[config.mk]
export PLATFORM = ihp-sg13g2
export DESIGN_NAME = fmc_adc_mezzanine_lite
export DESIGN_NICKNAME = d
export VERILOG_FILES = /design/src/rtl/fmc_adc_mezzanine_lite.sv
export SDC_FILE = /design/constraint.sdc
export NUM_CORES = 1
export LEC_CHECK = 0
export BUFFER_PORTS_ARGS = -buffer_cell sg13g2_buf_2
export CORE_MARGIN = 17
export CORE_UTILIZATION = 25
export DETAILED_ROUTE_END_ITERATION = 10
export PLACE_DENSITY = 0.37
export SLEW_MARGIN = 20
export SYNTH_ARGS = -nofsm -noshare
export SYNTH_HDL_FRONTEND = slang
export SYNTH_SLANG_ARGS = --single-unit
[constraint.sdc]
create_clock -name sys_clk_i -period 8.7 [get_ports sys_clk_i]
set_input_delay 0.87 -clock sys_clk_i [delete_from_list [all_inputs] [get_ports sys_clk_i]]
set_output_delay 0.87 -clock sys_clk_i [all_outputs]
set_load 0.02 [all_outputs]
[src/rtl/fmc_adc_mezzanine_lite.sv]
// FMC ADC acquisition control: WB CSRs, trigger unit, timetag, multishot FSM; FMC_ADC_TRIG_TAG_EN adds TRIG_TAG at 0x3C.
// Latency: WB ack, sample path and irqs 1 cycle; ext trigger fires 3+EXT_TRIG_DLY cycles after first sampled high.
// Backpressure: none; wb_stall_o tied low and samples are forwarded unconditionally.
module fmc_adc_mezzanine_lite #(
  parameter int G_SHOTS_W = 16
) (
  input  logic        sys_clk_i,
  input  logic        sys_rst_n_i,
  input  logic        wb_cyc_i,
  input  logic        wb_stb_i,
  input  logic        wb_we_i,
  input  logic [7:0]  wb_adr_i,
  input  logic [31:0] wb_dat_i,
  output logic [31:0] wb_dat_o,
  output logic        wb_ack_o,
  output logic        wb_stall_o,
  input  logic [63:0] adc_data_i,
  input  logic        adc_valid_i,
  input  logic        serdes_pll_i,
  input  logic        serdes_synced_i,
  input  logic        ext_trig_i,
  output logic        acq_wr_o,
  output logic [63:0] acq_dat_o,
  output logic        acq_trig_o,
  output logic        trig_irq_o,
  output logic        acq_end_irq_o,
  output logic        acq_cfg_ok_o
);

  typedef enum logic [2:0] {
    ST_IDLE = 3'd1, ST_PRE = 3'd2, ST_WAIT = 3'd3, ST_POST = 3'd4, ST_DECR = 3'd5
  } fsm_t;

  fsm_t                 state, state_nxt;
  logic [31:0]          cnt, cnt_nxt;
  logic [G_SHOTS_W-1:0] shots, shots_left, shots_left_nxt;
  logic [31:0]          pre_samples, post_samples, ext_dly, time_trig, timetag, trig_tag_rd, rd_mux;
  logic [31:0]          thres [4];
  logic [11:0]          trig_en;
  logic [5:0]           idx;
  logic                 wr, start, stop, sw_trig, cfg_ok, time_hit, trig_any, trig_acc, end_pulse;
  logic                 ext_s1, ext_s2, ext_s3, ext_pend, ext_fire;
  logic [31:0]          ext_cnt;
  logic [3:0]           thr_below, thr_above, thr_armed, thr_hit;
  logic                 unused_adr;

  assign idx        = wb_adr_i[7:2];
  assign unused_adr = ^wb_adr_i[1:0];
  assign wr         = wb_cyc_i & wb_stb_i & wb_we_i;
  assign start      = wr & (idx == 6'h00) & wb_dat_i[0];
  assign stop       = wr & (idx == 6'h00) & wb_dat_i[1];
  assign sw_trig    = wr & (idx == 6'h03);
  assign cfg_ok     = (shots != '0) && (post_samples != '0);
  assign acq_cfg_ok_o = cfg_ok;
  assign wb_stall_o = 1'b0;

  // Thresholds compared in 17 bits so val-hyst never wraps
  for (genvar c = 0; c < 4; c++) begin : g_thr
    logic signed [16:0] smp, lvl, low;
    assign smp          = $signed({adc_data_i[16*c+15], adc_data_i[16*c +: 16]});
    assign lvl          = $signed({thres[c][15], thres[c][15:0]});
    assign low          = lvl - $signed({thres[c][31], thres[c][31:16]});
    assign thr_below[c] = smp < low;
    assign thr_above[c] = smp > lvl;
  end
  assign thr_hit  = {4{adc_valid_i}} & thr_armed & ~thr_below & thr_above;
  assign time_hit = (timetag == time_trig);
  assign trig_any = (trig_en[0] & ext_fire) | (trig_en[1] & sw_trig) | (trig_en[4] & time_hit) |
                    (|(trig_en[11:8] & thr_hit));

  always_ff @(posedge sys_clk_i or negedge sys_rst_n_i) begin
    if (!sys_rst_n_i) begin
      shots <= '0; pre_samples <= '0; post_samples <= '0; ext_dly <= '0;
      time_trig <= '0; timetag <= '0; trig_en <= '0;
      for (int i = 0; i < 4; i++) thres[i] <= '0;
    end else begin
      timetag <= timetag + 32'd1;
      if (wr) begin
        case (idx)
          6'h02: trig_en <= wb_dat_i[11:0] & 12'hF13;
          6'h04: shots <= wb_dat_i[G_SHOTS_W-1:0];
          6'h05: pre_samples <= wb_dat_i;
          6'h06: post_samples <= wb_dat_i;
          6'h07: ext_dly <= wb_dat_i;
          6'h0C: time_trig <= wb_dat_i;
          6'h0D: timetag <= wb_dat_i;
          default: ;
        endcase
        if (idx[5:2] == 4'd2) thres[idx[1:0]] <= wb_dat_i;
      end
    end
  end

  // Ext trigger: sync, edge detect, then a one-shot delay that ignores further edges
  always_ff @(posedge sys_clk_i or negedge sys_rst_n_i) begin
    if (!sys_rst_n_i) begin
      {ext_s1, ext_s2, ext_s3, ext_pend, ext_fire} <= '0;
      ext_cnt   <= '0;
      thr_armed <= '0;
    end else begin
      ext_s1   <= ext_trig_i;
      ext_s2   <= ext_s1;
      ext_s3   <= ext_s2;
      ext_fire <= ext_pend & (ext_cnt == '0);
      if (ext_pend) begin
        if (ext_cnt == '0) ext_pend <= 1'b0;
        else               ext_cnt  <= ext_cnt - 32'd1;
      end else if (ext_s2 & ~ext_s3) begin
        ext_pend <= 1'b1;
        ext_cnt  <= ext_dly;
      end
      if (adc_valid_i) thr_armed <= thr_below | (thr_armed & ~thr_above);
    end
  end

  always_comb begin
    state_nxt      = state;
    cnt_nxt        = cnt;
    shots_left_nxt = shots_left;
    trig_acc       = 1'b0;
    end_pulse      = 1'b0;
    if (stop) begin
      state_nxt = ST_IDLE;
      cnt_nxt   = '0;
    end else begin
      case (state)
        ST_IDLE: if (start && cfg_ok) begin
          shots_left_nxt = shots;
          cnt_nxt        = '0;
          state_nxt      = (pre_samples == '0) ? ST_WAIT : ST_PRE;
        end
        ST_PRE: if (adc_valid_i) begin
          if (cnt + 32'd1 >= pre_samples) begin cnt_nxt = '0; state_nxt = ST_WAIT; end
          else cnt_nxt = cnt + 32'd1;
        end
        ST_WAIT: if (trig_any) begin
          trig_acc  = 1'b1;
          cnt_nxt   = 32'(adc_valid_i);
          state_nxt = (32'(adc_valid_i) >= post_samples) ? ST_DECR : ST_POST;
        end
        ST_POST: if (adc_valid_i) begin
          if (cnt + 32'd1 >= post_samples) begin cnt_nxt = '0; state_nxt = ST_DECR; end
          else cnt_nxt = cnt + 32'd1;
        end
        ST_DECR: begin
          shots_left_nxt = shots_left - G_SHOTS_W'(1);
          cnt_nxt        = '0;
          if (shots_left <= G_SHOTS_W'(1)) begin
            state_nxt = ST_IDLE;
            end_pulse = 1'b1;
          end else begin
            state_nxt = (pre_samples == '0) ? ST_WAIT : ST_PRE;
          end
        end
        default: state_nxt = ST_IDLE;
      endcase
    end
  end

  always_ff @(posedge sys_clk_i or negedge sys_rst_n_i) begin
    if (!sys_rst_n_i) begin
      state      <= ST_IDLE;
      cnt        <= '0;
      shots_left <= '0;
    end else begin
      state      <= state_nxt;
      cnt        <= cnt_nxt;
      shots_left <= shots_left_nxt;
    end
  end

`ifdef FMC_ADC_TRIG_TAG_EN
  logic [31:0] trig_tag;
  always_ff @(posedge sys_clk_i or negedge sys_rst_n_i) begin
    if (!sys_rst_n_i)  trig_tag <= '0;
    else if (trig_acc) trig_tag <= timetag;
  end
  assign trig_tag_rd = trig_tag;
`else
  assign trig_tag_rd = '0;
`endif

  always_comb begin
    rd_mux = '0;
    case (idx)
      6'h01: rd_mux = {26'd0, cfg_ok, serdes_synced_i, serdes_pll_i, state};
      6'h02: rd_mux = {20'd0, trig_en};
      6'h04: rd_mux = 32'(shots);
      6'h05: rd_mux = pre_samples;
      6'h06: rd_mux = post_samples;
      6'h07: rd_mux = ext_dly;
      6'h08, 6'h09, 6'h0A, 6'h0B: rd_mux = thres[idx[1:0]];
      6'h0C: rd_mux = time_trig;
      6'h0D: rd_mux = timetag;
      6'h0E: rd_mux = 32'(shots_left);
      6'h0F: rd_mux = trig_tag_rd;
      default: rd_mux = '0;
    endcase
  end

  always_ff @(posedge sys_clk_i or negedge sys_rst_n_i) begin
    if (!sys_rst_n_i) begin
      wb_ack_o <= 1'b0; wb_dat_o <= '0;
      acq_wr_o <= 1'b0; acq_dat_o <= '0; acq_trig_o <= 1'b0;
      trig_irq_o <= 1'b0; acq_end_irq_o <= 1'b0;
    end else begin
      wb_ack_o      <= wb_cyc_i & wb_stb_i;
      wb_dat_o      <= (wb_cyc_i & wb_stb_i & ~wb_we_i) ? rd_mux : '0;
      acq_wr_o      <= adc_valid_i & (state == ST_PRE || state == ST_WAIT || state == ST_POST);
      acq_dat_o     <= adc_data_i;
      acq_trig_o    <= trig_acc;
      trig_irq_o    <= trig_acc;
      acq_end_irq_o <= end_pulse;
    end
  end

endmodule

Yosys cells after proc, flatten, opt, wreduce, memory -nomap -nowiden
Cells that the tools add are included.

operators by class
  reductions and logical operators = 26
  equality and inequality tests = 29
  add/sub/neg operators = 8
  bitwise gates (word level) = 28
  mux-type cells = 43
  $lt $le $gt $ge = 14

operator list
  kind                                                   count
  two-way mux 32 bit                                     16
  case mux 32 bit (10 select lines)                      1
  case mux 32 bit (5 select lines)                       1
  bitwise mux 128 bit                                    1
  < comparator 16 x 17 -> 1 bit                          4
  subtractor 16 x 16 -> 17 bit                           4
  adder 32 x 1 -> 32 bit (second input constant)         2
  binary-select mux 32 bit (select 2 bit)                1
  demux 32 bit (select 2 bit)                            1
  greater-or-equal comparator 32 bit                     2
  > comparator 16 bit                                    4
  zero test 32 bit                                       2
  == test 6 x 4 -> 1 bit (second input constant)         7
  == test 32 bit                                         1
  greater-or-equal comparator 1 x 32 -> 1 bit            1
  case mux 16 bit (2 select lines)                       1
  nonzero test 32 bit                                    1
  subtractor 32 x 1 -> 32 bit (second input constant)    1
  == test 6 x 3 -> 1 bit (second input constant)         4
  two-way mux 3 bit                                      7
  AND 4 bit                                              5
  != test 3 bit (second input constant)                  6
  <= comparator 16 x 1 -> 1 bit (second input constant)  1
  two-way mux 16 bit                                     1
  other kinds (30)                                       73

storage, ports and cells
  word-level logic and storage cells = 175
  register bits = 503

Longest topological paths before layout
Gate-level depths: netlist (run 1).

  word-level depth = 11
  mapped depth = 26
  gate-level depth less buffers = 15

Worst setup path after synthesis (run 1)
Ideal clock, no wire load.

  path kind = register -> register
  start = reg timetag[2]
  end = reg timetag[29]
  setup slack = 5.725 ns
  library setup time = 0.119 ns
  arrival time = 2.856 ns
  cell stages (with the launch flop) = 25
  buffers on the path = 9
  cell sequence = dfrbpq_1 > buf_4 > and4_1 > buf_2 > and3_2 > buf_4 > and4_1 > buf_4 > and4_1 > buf_8 > and4_1 > buf_8 > and4_1 > buf_4 > nand3_1 > nor2_2 > and2_1 > and2_1 > buf_4 > nand4_1 > buf_2 > nor2_2 > and3_1 > mux2_1 > a21o_1

between the ends
  word-level cells in the longest chain between the ends = 3

ends and longest elaborated chain
  what                        line  RTL
  from (decl)                 37    logic [31:0] pre_samples, post_samples, ext_dly, time_trig, timetag, trig_tag_rd, rd_mux;
  from (signal assigned)      77    timetag <= timetag + 32'd1;
  from (signal assigned)      86    6'h0D: timetag <= wb_dat_i;
  adder 32 x 1 -> 32 bit (*)  77
  two-way mux 32 bit          79    case (idx)
  two-way mux 32 bit (*)      78    if (wr) begin

Every way passes the cells marked *; elsewhere a longest branch is shown, timed or not.
A chain may end at the register's enable or synchronous reset.

Worst setup path in the final report (run 1)
  start = reg cnt[0]
  end = reg cnt[5]

between the ends
  word-level cells in the longest chain between the ends = 6

ends and longest elaborated chain
  what                                                          line      RTL
  from (decl)                                                   35        logic [31:0] cnt, cnt_nxt;
  from (signal assigned)                                        167       cnt <= cnt_nxt;
  adder 32 x 1 -> 32 bit (*)                                    -
  greater-or-equal comparator 32 bit, on equally long branches  142, 133
  two-way mux 32 bit, on equally long branches                  142, 133
  two-way mux 32 bit, on equally long branches                  141, 132
  case mux 32 bit (5 select lines) (*)                          126       case (state)
  two-way mux 32 bit (*)                                        122       if (stop) begin

Every way passes the cells marked *; elsewhere a longest branch is shown, timed or not. The select of a mux whose other input is x is not followed.

==> summary.txt, run 1 <==
Critical path
  • Crit path launch type: flop
  • R2r endpoint: cnt[5]
  • CP required: 8.95 ns
  • Kind of critical path: reg -> reg
  • Buf/Inv on CP: 6
  • Worst-path fanout max: 8
  • CP max stage cell: nor4_1
  • CP Depth: 21
  • R2R depth: 21
  • Most used cell along the critical path: buf_1
  • Cells along the critical path: nand4_1 -> buf_1 -> buf_1 -> nor4_1 -> nand3_1 -> and4_1 -> o21ai_1 -> nand4_1 -> a21oi_2 -> nor3_2 -> o21ai_1 -> nand4_1 -> a21o_1 -> a221oi_1 -> nor2_2 -> buf_1 -> buf_1 -> buf_1 -> buf_1 -> a22oi_1 -> nand3_1
  • R2r startpoint: cnt[0]
  • Kind of end point of the critical path: flop
  • R2r setup slk: 3.80 ns
  • Max incr delay on CP: 0.59 ns
  • CP arrival: 5.16 ns
  • Delay-heaviest family, CP: simple AND/OR/NAND/NOR gates

Synthesis
  • Synthesized Nets: 4326
  • Post-synthesis sequential area ratio: 39.26%
  • Synth Flop Type: dfrbpq_1
  • Gate Count Post-Synth: 4213
  • Count leader, synth: dfrbpq_1
  • Synth Register Bits: 503
  • Yosys top cell area share: approximately two fifths
  • Largest cells by area after synthesis: dfrbpq_1 39%, mux2_1 6.0%, o21ai_1 5.3%, buf_1 4.9%, nand2_1 4.4%
  • Post-Syn Area: 62770 um2
  • Synth area leader: dfrbpq_1
  • Count of cell types in the netlist: 41
  • Syn_area_per_cell: about 15 um2
  • Synth top cells by count: 503 x dfrbpq_1, 420 x buf_1, 381 x nand2_1
  • Yosys warnings: 1

Detailed routing
  • Vias per Instance: 7.079
  • Initial DRC Count: roughly 1800
  • DR WL Metal3: approximately 100000 um
  • DRT antenna net count: 0
  • DR top layer: Metal5
  • Residual DRC: 0
  • Wirelength, routed: 203300 um
  • DR WL/cell: 48.04 um
  • TritonRoute pass-1 iters: 5
  • Via Count: 29950
  • Metal4 wire len: 4258 um
  • Metal2 WL: 98520 um

Floorplan
  • Io pins: 216
  • Rows: 132
  • DIE WIDTH: about 540 um
  • Initial Util: 25.13%
  • Tap Count: 0
  • Die height: 535.1 um
  • Placeable Area: 249800 um2
  • Die area: 286300 um2

Timing
  • Fin crit period: approximately 4.9 ns
  • Fin. max-slew vios: 0
  • Final hold violation count: 0
  • # setup viols final: 0
  • Final clock skew: 0.04884 ns
  • Max-fanout violation count: 1
  • Slew @ Worst Pin: 0.6831 ns
  • Fin Setup TNS: 0 ns
  • Max-slew headroom: slightly above 70%
  • Unrepaired setup endpoints after global routing: no
  • Achievable clock frequency: 204.1 MHz
  • Final period util: between 50 and 60%

Final layout
  • Post-route insts no fill: 4231
  • Fillers: 17160
  • Register area: roughly 25000 um2
  • Core Util, Final: 26.07%
  • Area Growth Syn to Fin: 3.746%
  • Layout net count: 4343
  • Multi-input logic area: 31250 um2
  • Fraction of layout cells with a size suffix above 1: 7.778%

Clock tree
  • Inserted Clock Buffers: 80
  • H-tree Lvls: 4
  • Root Driver: buf_16
  • Postcts setup bufs: 0
  • Sink Count: 503
  • Worst skew pair latency: 0.38 ns
  • CTS tree: done
  • CTS Hold Buffers Added: 0
  • Clock Path Buffers: 3
  • Clk slew on worst S/H paths: 0.03 ns
  • CTS resizes: 0

Job
  • MaxCap Viol Count: 0

Min path
  • WHS Path Cells: 0
  • HP Class: reg -> reg
  • Hold endpoint: ext_s2
  • Hold path start: ext_s1

Power
  • LEAKAGE: between 10000 and 15000 nW
  • Peak VDD IR: 2.026 mV
  • Cell Pwr Density: 104.4 nW/um2
  • Total power: 6.799 mW

Global route
  • First-pass GRT wire length: 278900 um
  • GRT Total Usage: 8.960%
  • Largest net degree at the start of global routing: 17
  • Total gr overflow: 0
  • Vias in the first global route: slightly above 30000
  • Initial antenna violation count: 2

Placement
  • Placed Cells: 4148
  • PortBufs: between 200 and 250
  • GPL Wtd Cong: 0.5071
  • DPL Wire Length: roughly 170000 um

Status
  • Failing checks: max-fanout violations
  • Status: complete, but fails checks
[per-stage QoR]
stage                     cell area (um2)  hold WS (ns)  setup slack, ns
after floorplan                     62770        0.1836            5.725
after global placement              61440        0.1848            3.695
after detailed placement            61440        0.1842            3.776
after CTS                           65120        0.1656            3.822
after global routing                65120       0.07784            3.411
final                               65120        0.1572            3.800
[metal layers]
| layer | up-vias | GRT usage (%) |
|---|---|---|
| Metal1 | 14930 | - |
| Metal2 | 14460 | 20.00 |
| Metal3 | 546 | 16.00 |
| Metal4 | 16 | 0.1033 |
| Metal5 | - | 0.05158 |
[cells by family after synthesis]
| logic type | count (synthesis) | share of synthesized area [%] |
|---|---|---|
| other | 1 | 0.01156 |
| buffers and inverters | 826 | 10.95 |
| multiplexers | 239 | 7.926 |
| AO/OA/AOI/OAI | 896 | 14.82 |
| XOR/XNOR | 220 | 5.088 |
| AND/OR/NAND/NOR | 1528 | 21.95 |
| flip-flops | 503 | 39.26 |
[registers in the layout (all words and copies together), names as in the netlist, 3 cells and up]
name / flops
cnt: 32
g_thr.lvl: 64
timetag: 32
shots_left: 16
trig_en: 7
thr_armed: 4
pre_samples: 32
wb_dat_o: 32
shots: 16
time_trig: 32
ext_cnt: 32
thres: 64
ext_dly: 32
post_samples: 32
acq_dat_o: 64
state: 3
[placed cells by master, fill, tap and decap left out, types with 31 or more instances in the layout]
cell,Yosys,routed
a21o_1,52,52
a21oi_1,182,182
a221oi_1,123,123
a22oi_1,167,167
and2_1,76,76
and3_1,31,31
buf_1,420,342
buf_16,5,81
buf_2,113,212
dfrbpq_1,503,503
inv_1,204,205
mux2_1,207,207
mux4_1,32,32
nand2_1,381,381
nand2b_1,124,124
nand3_1,114,114
nand4_1,95,95
nor2_1,221,221
nor2b_1,122,122
nor3_1,129,129
nor4_1,74,74
o21ai_1,369,369
or2_1,50,50
xnor2_1,125,125
xor2_1,95,95
[worst max-delay path by stage]
stage                                from          end  slack (ns)
after floorplan                timetag[2]  timetag[29]        5.73
after global placement     adc_data_i[32]       cnt[6]        3.69
after detailed placement   adc_data_i[32]       cnt[6]        3.78
after CTS                 g_thr[1].lvl[2]      cnt[26]        3.82
after global routing            thres[48]      cnt[26]        3.41
final                              cnt[0]       cnt[5]        3.80
[power breakdown]
group | total, mW | internal [mW] | switching [mW]
logic | 1.11 | 0.411 | 0.696
registers | 3.54 | 3.34 | 0.202
clock network | 2.15 | 1.35 | 0.789
[area by class of cell]
cell class / instances / area share [%]
Multi-Input combinational cell: 2883 / 47.99
Clock inverter: 1 / 0.008358
Sequential cell: 503 / 37.84
Clock buffer: 81 / 5.642
Antenna cell: 1 / 0.008358
Timing Repair Buffer: 554 / 6.765
Tie cell: 1 / 0.01114
Inverter: 207 / 1.739
No activity file was read; power rests on OpenSTA's default activity.
==> inputs of run 2 (changes only) <==
ABC_AREA = 1   (was unset)
PLACE_DENSITY = 0.39   (was 0.37)
clock period = 4.2 ns   (was 8.7 ns; I/O delays follow)
==> summary.txt, run 2 <==
Synthesis
  • Yosys top cell area share: 45.75% (was 39.26%)
  • Syn_area_per_cell: 13.51 um2 (was 14.90 um2)
  • Largest cells by area after synthesis: dfrbpq_1 46%, nand2_1 12%, o21ai_1 7.4%, nor2_1 5.6%, inv_1 4.4% (was dfrbpq_1 39%, mux2_1 6.0%, o21ai_1 5.3%, buf_1 4.9%, nand2_1 4.4%)
  • Synthesized Nets: 4100 (was 4326)
  • Gate Count Post-Synth: 3987 (was 4213)
  • Count leader, synth: nand2_1 (was dfrbpq_1)
  • Count of cell types in the netlist: 38 (was 41)
  • Post-synthesis sequential area ratio: 45.75% (was 39.26%)
  • Synth Flop Type: dfrbpq_1 (unchanged)
  • Synth top cells by count: 880 x nand2_1, 503 x dfrbpq_1, 439 x inv_1 (was 503 x dfrbpq_1, 420 x buf_1, 381 x nand2_1)
  • Yosys warnings: 1 (unchanged)
  • Post-Syn Area: 53870 um2 (was 62770 um2)
  • Synth area leader: dfrbpq_1 (unchanged)
  • Synth Register Bits: 503 (unchanged)

Floorplan
  • Die area: 248200 um2 (was 286300 um2)
  • Placeable Area: 213800 um2 (was 249800 um2)
  • Io pins: 216 (unchanged)
  • Rows: 122 (was 132)
  • DIE WIDTH: 498.2 um (was 535.1 um)
  • Initial Util: 25.19% (was 25.13%)
  • Tap Count: 0 (unchanged)
  • Die height: 498.2 um (was 535.1 um)

Timing
  • Max-fanout violation count: 1 (unchanged)
  • Fin Setup TNS: 0 ns (unchanged)
  • Max-slew headroom: 72.31% (was 72.76%)
  • Final period util: 86.94% (was 56.33%)
  • Setup WS post-layout: 0.5484 ns (was 3.800 ns)
  • Fin crit period: 3.652 ns (was 4.900 ns)
  • Final hold violation count: 0 (unchanged)
  • Achievable clock frequency: 273.9 MHz (was 204.1 MHz)
  • Hold Slack: 0.1689 ns (was 0.1572 ns)
  • Fin. max-slew vios: 0 (unchanged)
  • Final clock skew: 0.01278 ns (was 0.04884 ns)
  • Slew @ Worst Pin: 0.6944 ns (was 0.6831 ns)
  • # setup viols final: 0 (unchanged)
  • Unrepaired setup endpoints after global routing: no (unchanged)

Clock tree
  • Clk slew on worst S/H paths: 0.02 ns (was 0.03 ns)
  • CTS tree: done (unchanged)
  • CTS resizes: 0 (unchanged)
  • H-tree Lvls: 4 (unchanged)
  • Postcts setup bufs: 0 (unchanged)
  • Root Driver: buf_16 (unchanged)
  • CTS Hold Buffers Added: 0 (unchanged)
  • Clock Path Buffers: 3 (unchanged)
  • Inserted Clock Buffers: 80 (unchanged)
  • Worst skew pair latency: 0.35 ns (was 0.38 ns)
  • Sink Count: 503 (unchanged)

Final layout
  • Commonest non-fill, non-tap cell in the layout: nand2_1 (was dfrbpq_1)
  • Most frequent cells in the layout: 880 x nand2_1, 503 x dfrbpq_1, 440 x inv_1 (was 503 x dfrbpq_1, 381 x nand2_1, 369 x o21ai_1)
  • Layout net count: 4400 (was 4343)
  • Register area: 24640 um2 (unchanged)
  • Core Util, Final: 27.73% (was 26.07%)
  • Fillers: 14780 (was 17160)
  • Fin area: 59290 um2 (was 65120 um2)
  • Fraction of layout cells with a size suffix above 1: 9.074% (was 7.778%)
  • Post-route insts no fill: 4289 (was 4231)
  • Multi-input logic area: 24350 um2 (was 31250 um2)
  • Area Growth Syn to Fin: 10.05% (was 3.746%)

Power
  • Clock power frac: 31.8% (was 31.7%)
  • Total power: 13.80 mW (was 6.799 mW)
  • Comb power frac: 14.9% (was 16.3%)
  • Peak VDD IR: 8.711 mV (was 2.026 mV)
  • Cell Pwr Density: 232.7 nW/um2 (was 104.4 nW/um2)
  • Seq pwr share: 53.3% (was 52.0%)
  • Switching share of power: 23.29% (was 24.80%)
  • Power Internal: 10.57 mW (was 5.101 mW)
  • Net load switching power: 3.214 mW (was 1.687 mW)
  • LEAKAGE: 9870 nW (was 11820 nW)

Critical path
  • R2r setup slk: 0.55 ns (was 3.80 ns)
  • Kind of end point of the critical path: flop (unchanged)
  • Kind of critical path: reg -> reg (unchanged)
  • Crit path launch type: flop (unchanged)
  • Worst-path fanout max: 8 (unchanged)
  • CP required: 4.42 ns (was 8.95 ns)
  • CP arrival: 3.87 ns (was 5.16 ns)

Placement
  • Placed Cells: 4205 (was 4148)
  • PortBufs: 212 (unchanged)
  • Dpl cell area: 55590 um2 (was 61440 um2)
  • GPL Wtd Cong: 0.4744 (was 0.5071)
  • DPL Wire Length: 136400 um (was 165700 um)
  • Place WS: 0.4029 ns (was 3.776 ns)

Global route
  • Largest net degree at the start of global routing: 17 (unchanged)
  • GRT Max-Usage Layer: Metal2 (unchanged)
  • Metal3 global-route usage: 13.84% (was 16.00%)
  • GRT Total Usage: 8.462% (was 8.960%)
  • Total gr overflow: 0 (unchanged)
  • Initial antenna violation count: 3 (was 2)
  • Vias in the first global route: 27060 (was 30550)
  • First-pass GRT wire length: 231300 um (was 278900 um)
  • Metal2 usage: 20.10% (was 20.00%)
  • Grt Metal4 use: 0.5380% (was 0.1033%)

Detailed routing
  • DRT antenna net count: 0 (unchanged)
  • TritonRoute pass-1 iters: 5 (unchanged)
  • Wirelength, routed: 166300 um (was 203300 um)
  • Initial DRC Count: 1680 (was 1755)
  • Residual DRC: 0 (unchanged)
  • Via Count: 27360 (was 29950)
  • DR WL/cell: 38.77 um (was 48.04 um)
  • Vias per Instance: 6.379 (was 7.079)

Min path
  • HP Class: in -> reg (was reg -> reg)

Status
  • Status: complete, but fails checks (unchanged)
  • Failing checks: max-fanout violations (unchanged)

Job
  • MaxCap Viol Count: 0 (unchanged)
[run 2: metal layers]
metal / share of wire (%) / wire length [um]
Metal2: 51 / 84390
Metal3: 45 / 74850
Metal4: 4.2 / 7001
Metal5: 0.019 / 32
[run 2: worst paths after layout]
path / from / end / depth (start not counted)
setup reg to reg: cnt[0] / cnt[23] / 24
max in group asynchronous: sys_rst_n_i / thres[57] / 6
setup / recovery: cnt[0] / cnt[23] / 24
hold reg to reg: ext_s1 / ext_s2 / 0
hold / removal: ext_trig_i / ext_s1 / 1
min in group asynchronous: sys_rst_n_i / ext_cnt[1] / 1
[run 2: logic make-up (layout without fill, tap and decap cells)]
family / after synthesis / count (layout) / share of synthesized area, %
AND/OR/NAND/NOR: 1773 / 1773 / 26.41
multiplexers: 1 / 1 / 0.03368
XOR/XNOR: 102 / 102 / 2.749
buffers and inverters: 742 / 1042 / 9.064
AO/OA/AOI/OAI: 865 / 865 / 15.98
other: 1 / 3 / 0.01347
flip-flops: 503 / 503 / 45.75
[run 2: worst max-delay path, stage by stage, from the launching register on]
cell	delay [ns]
dfrbpq_1	0.25
nand3_1	0.22
nor3_2	0.13
nand4_1	0.20
nor3_2	0.18
nand4_1	0.23
nor3_2	0.17
nand4_1	0.25
nor3_2	0.21
nand4_1	0.23
nand2_1	0.07
nand2_1	0.18
nand2_1	0.07
nand3_1	0.10
nor3_1	0.12
nand2_1	0.07
nand2_1	0.06
nand2_1	0.05
nand2_1	0.05
nand2_2	0.16
nand2_2	0.14
buf_1	0.20
nor2_1	0.07
nand2_1	0.05
nand2_1	0.05
[run 2: power groups by stage]
stage	Combinational, mW	Sequential, mW	Clock, mW
after CTS	2.07	7.35	4.43
after floorplan	1.49	7.22	0
after detailed placement	2.06	7.40	0
final	2.06	7.35	4.39
after global routing	2.34	7.39	4.61
after global placement	2.07	7.41	0
[run 2: cell type report]
type | instances | share of cell area [%]
Multi-Input combinational cell | 2741 | 41.07
Inverter | 442 | 4.073
Tie cell | 1 | 0.01224
Sequential cell | 503 | 41.56
Clock inverter | 1 | 0.009181
Clock buffer | 81 | 6.197
Antenna cell | 2 | 0.01836
Timing Repair Buffer | 518 | 7.060
==> inputs of run 3 (changes only) <==
RECOVER_POWER = 50   (was unset)
==> summary.txt, run 3 (synthesis results as in run 2) <==
Final layout
  • Register area: 24640 um2 (unchanged)
  • Multi-input logic area: 24350 um2 (unchanged)
  • Most frequent cells in the layout: 880 x nand2_1, 503 x dfrbpq_1, 465 x buf_1 (was 880 x nand2_1, 503 x dfrbpq_1, 440 x inv_1)
  • Fillers: 14840 (was 14780)
  • Layout net count: 4400 (unchanged)
  • Area Growth Syn to Fin: 9.451% (was 10.05%)
  • Fraction of layout cells with a size suffix above 1: 5.038% (was 9.074%)
  • Fin area: 58960 um2 (was 59290 um2)
  • Core Util, Final: 27.57% (was 27.73%)
  • Commonest non-fill, non-tap cell in the layout: nand2_1 (unchanged)
  • Post-route insts no fill: 4288 (was 4289)

Detailed routing
  • DRT antenna net count: 0 (unchanged)
  • Via Count: 27280 (was 27360)
  • Initial DRC Count: 1702 (was 1680)
  • Wirelength, routed: 166000 um (was 166300 um)
  • DR WL/cell: 38.72 um (was 38.77 um)
  • Vias per Instance: 6.362 (was 6.379)
  • TritonRoute pass-1 iters: 5 (unchanged)
  • Residual DRC: 0 (unchanged)

Clock tree
  • Clock Path Buffers: 3 (unchanged)
  • Worst skew pair latency: 0.35 ns (about the same)
  • CTS Hold Buffers Added: 0 (unchanged)
  • Root Driver: buf_16 (unchanged)
  • Sink Count: 503 (unchanged)
  • CTS tree: done (unchanged)
  • Inserted Clock Buffers: 80 (unchanged)
  • Postcts setup bufs: 0 (unchanged)
  • Clk slew on worst S/H paths: 0.03 ns (was 0.02 ns)
  • H-tree Lvls: 4 (unchanged)

Critical path
  • R2r startpoint: cnt[1] (was cnt[0])
  • Launch point of the critical path: cnt[1] (was cnt[0])
  • Kind of critical path: reg -> reg (unchanged)
  • CP Depth: 24 (unchanged)
  • Buf/Inv on CP: 1 (unchanged)
  • CP arrival: 3.88 ns (was 3.87 ns)
  • R2r setup slk: 0.55 ns (about the same)
  • Max incr delay on CP: 0.25 ns (about the same)
  • R2R depth: 24 (unchanged)
  • Worst-path fanout max: 8 (unchanged)
  • Most used cell along the critical path: nand2_1 (unchanged)
  • Delay-heaviest family, CP: simple AND/OR/NAND/NOR gates (unchanged)
  • Worst Setup EP: cnt[23] (unchanged)
  • CP max stage cell: dfrbpq_1 (unchanged)
  • Cells along the critical path: nand3_1 -> nor3_2 -> nand4_1 -> nor3_2 -> nand4_1 -> nor3_2 -> nand4_1 -> nor3_2 -> nand4_1 -> nand2_1 -> nand2_1 -> nand2_1 -> nand3_1 -> nor3_1 -> nand2_1 -> nand2_1 -> nand2_1 -> nand2_1 -> nand2_2 -> nand2_2 -> buf_1 -> nor2_1 -> nand2_1 -> nand2_1 (unchanged)
  • Kind of end point of the critical path: flop (unchanged)
  • CP required: 4.42 ns (about the same)
  • R2r endpoint: cnt[23] (unchanged)
  • Crit path launch type: flop (unchanged)

Floorplan
  • Rows: 122 (unchanged)
  • Initial Util: 25.19% (unchanged)
  • Tap Count: 0 (unchanged)
  • Die height: 498.2 um (unchanged)
  • Placeable Area: 213800 um2 (unchanged)
  • Die area: 248200 um2 (unchanged)
  • Io pins: 216 (unchanged)
  • DIE WIDTH: 498.2 um (unchanged)

Timing
  • Setup WS post-layout: 0.5452 ns (was 0.5484 ns)
  • Fin crit period: 3.655 ns (was 3.652 ns)
  • Unrepaired setup endpoints after global routing: no (unchanged)
  • Max-fanout violation count: 1 (unchanged)
  • Fin. max-slew vios: 0 (unchanged)
  • Achievable clock frequency: 273.6 MHz (was 273.9 MHz)
  • Max-slew headroom: 72.54% (was 72.31%)
  • Final period util: 87.02% (was 86.94%)
  • # setup viols final: 0 (unchanged)
  • Hold Slack: 0.1692 ns (was 0.1689 ns)
  • Final clock skew: 0.01305 ns (was 0.01278 ns)
  • Final hold violation count: 0 (unchanged)
  • Slew @ Worst Pin: 0.6885 ns (was 0.6944 ns)
  • Fin Setup TNS: 0 ns (unchanged)

Global route
  • First-pass GRT wire length: 231300 um (unchanged)
  • Largest net degree at the start of global routing: 17 (unchanged)
  • Initial antenna violation count: 3 (unchanged)
  • Total gr overflow: 0 (unchanged)
  • GRT Total Usage: 8.462% (unchanged)
  • Vias in the first global route: 27060 (unchanged)

Placement
  • Placed Cells: 4205 (unchanged)
  • DPL Wire Length: 136400 um (unchanged)
  • Dpl cell area: 55590 um2 (unchanged)
  • Place WS: 0.4029 ns (unchanged)
  • PortBufs: 212 (unchanged)
  • GPL Wtd Cong: 0.4744 (unchanged)

Power
  • Peak VDD IR: 8.716 mV (was 8.711 mV)
  • Cell Pwr Density: 233.7 nW/um2 (was 232.7 nW/um2)
  • LEAKAGE: 9871 nW (was 9870 nW)
  • Total power: 13.78 mW (was 13.80 mW)

Status
  • Status: complete, but fails checks (unchanged)
  • Failing checks: max-fanout violations (unchanged)

Job
  • MaxCap Viol Count: 0 (unchanged)

Min path
  • HP Class: in -> reg (unchanged)
run 3: cell types whose count changed in the layout (fill, tap and decap cells not counted), sizes merged:
cell       delta
antennanp     -1
run 3: worst min-delay path by stage:
stage	startpoint	end	slack (ns)	depth (start not counted)
2_1_floorplan	ext_s1	ext_s2	0.18	0
3_3_place_gp	ext_s1	ext_s2	0.19	0
3_5_place_dp	ext_s1	ext_s2	0.19	0
4_1_cts	ext_trig_i	ext_s1	0.09	1
5_1_grt	ext_trig_i	ext_s1	0.09	1
6_report	ext_trig_i	ext_s1	0.17	1
run 3: where the power goes:
group / internal (mW) / switching, mW
Clock: 2.80 / 1.58
Combinational: 0.723 / 1.31
Sequential: 7.03 / 0.315
run 3: area by class of cell:
| cell class | instances | area share (%) |
|---|---|---|
| diodes | 1 | 0.009232 |
| flip-flops and latches | 503 | 41.79 |
| clock buffers | 81 | 6.231 |
| inverters | 442 | 4.096 |
| tie cells | 1 | 0.01231 |
| repair buffers | 518 | 6.558 |
| clock inverters | 1 | 0.009232 |
| multi-input cells | 2741 | 41.29 |
run 3: per-layer routing:
metal	GRT usage, %	vias to the layer above	wire [um]
Metal1	-	13970	-
Metal4	0.5380	8	6922
Metal5	0	-	33
Metal2	20.10	12780	84270
Metal3	13.84	522	74810
run 3: what timing repair did:
action / in CTS / in global routing
resized for setup: 0 / 1
endpoints found under the hold margin: 0 / 0
endpoints found under the setup margin: 0 / 12
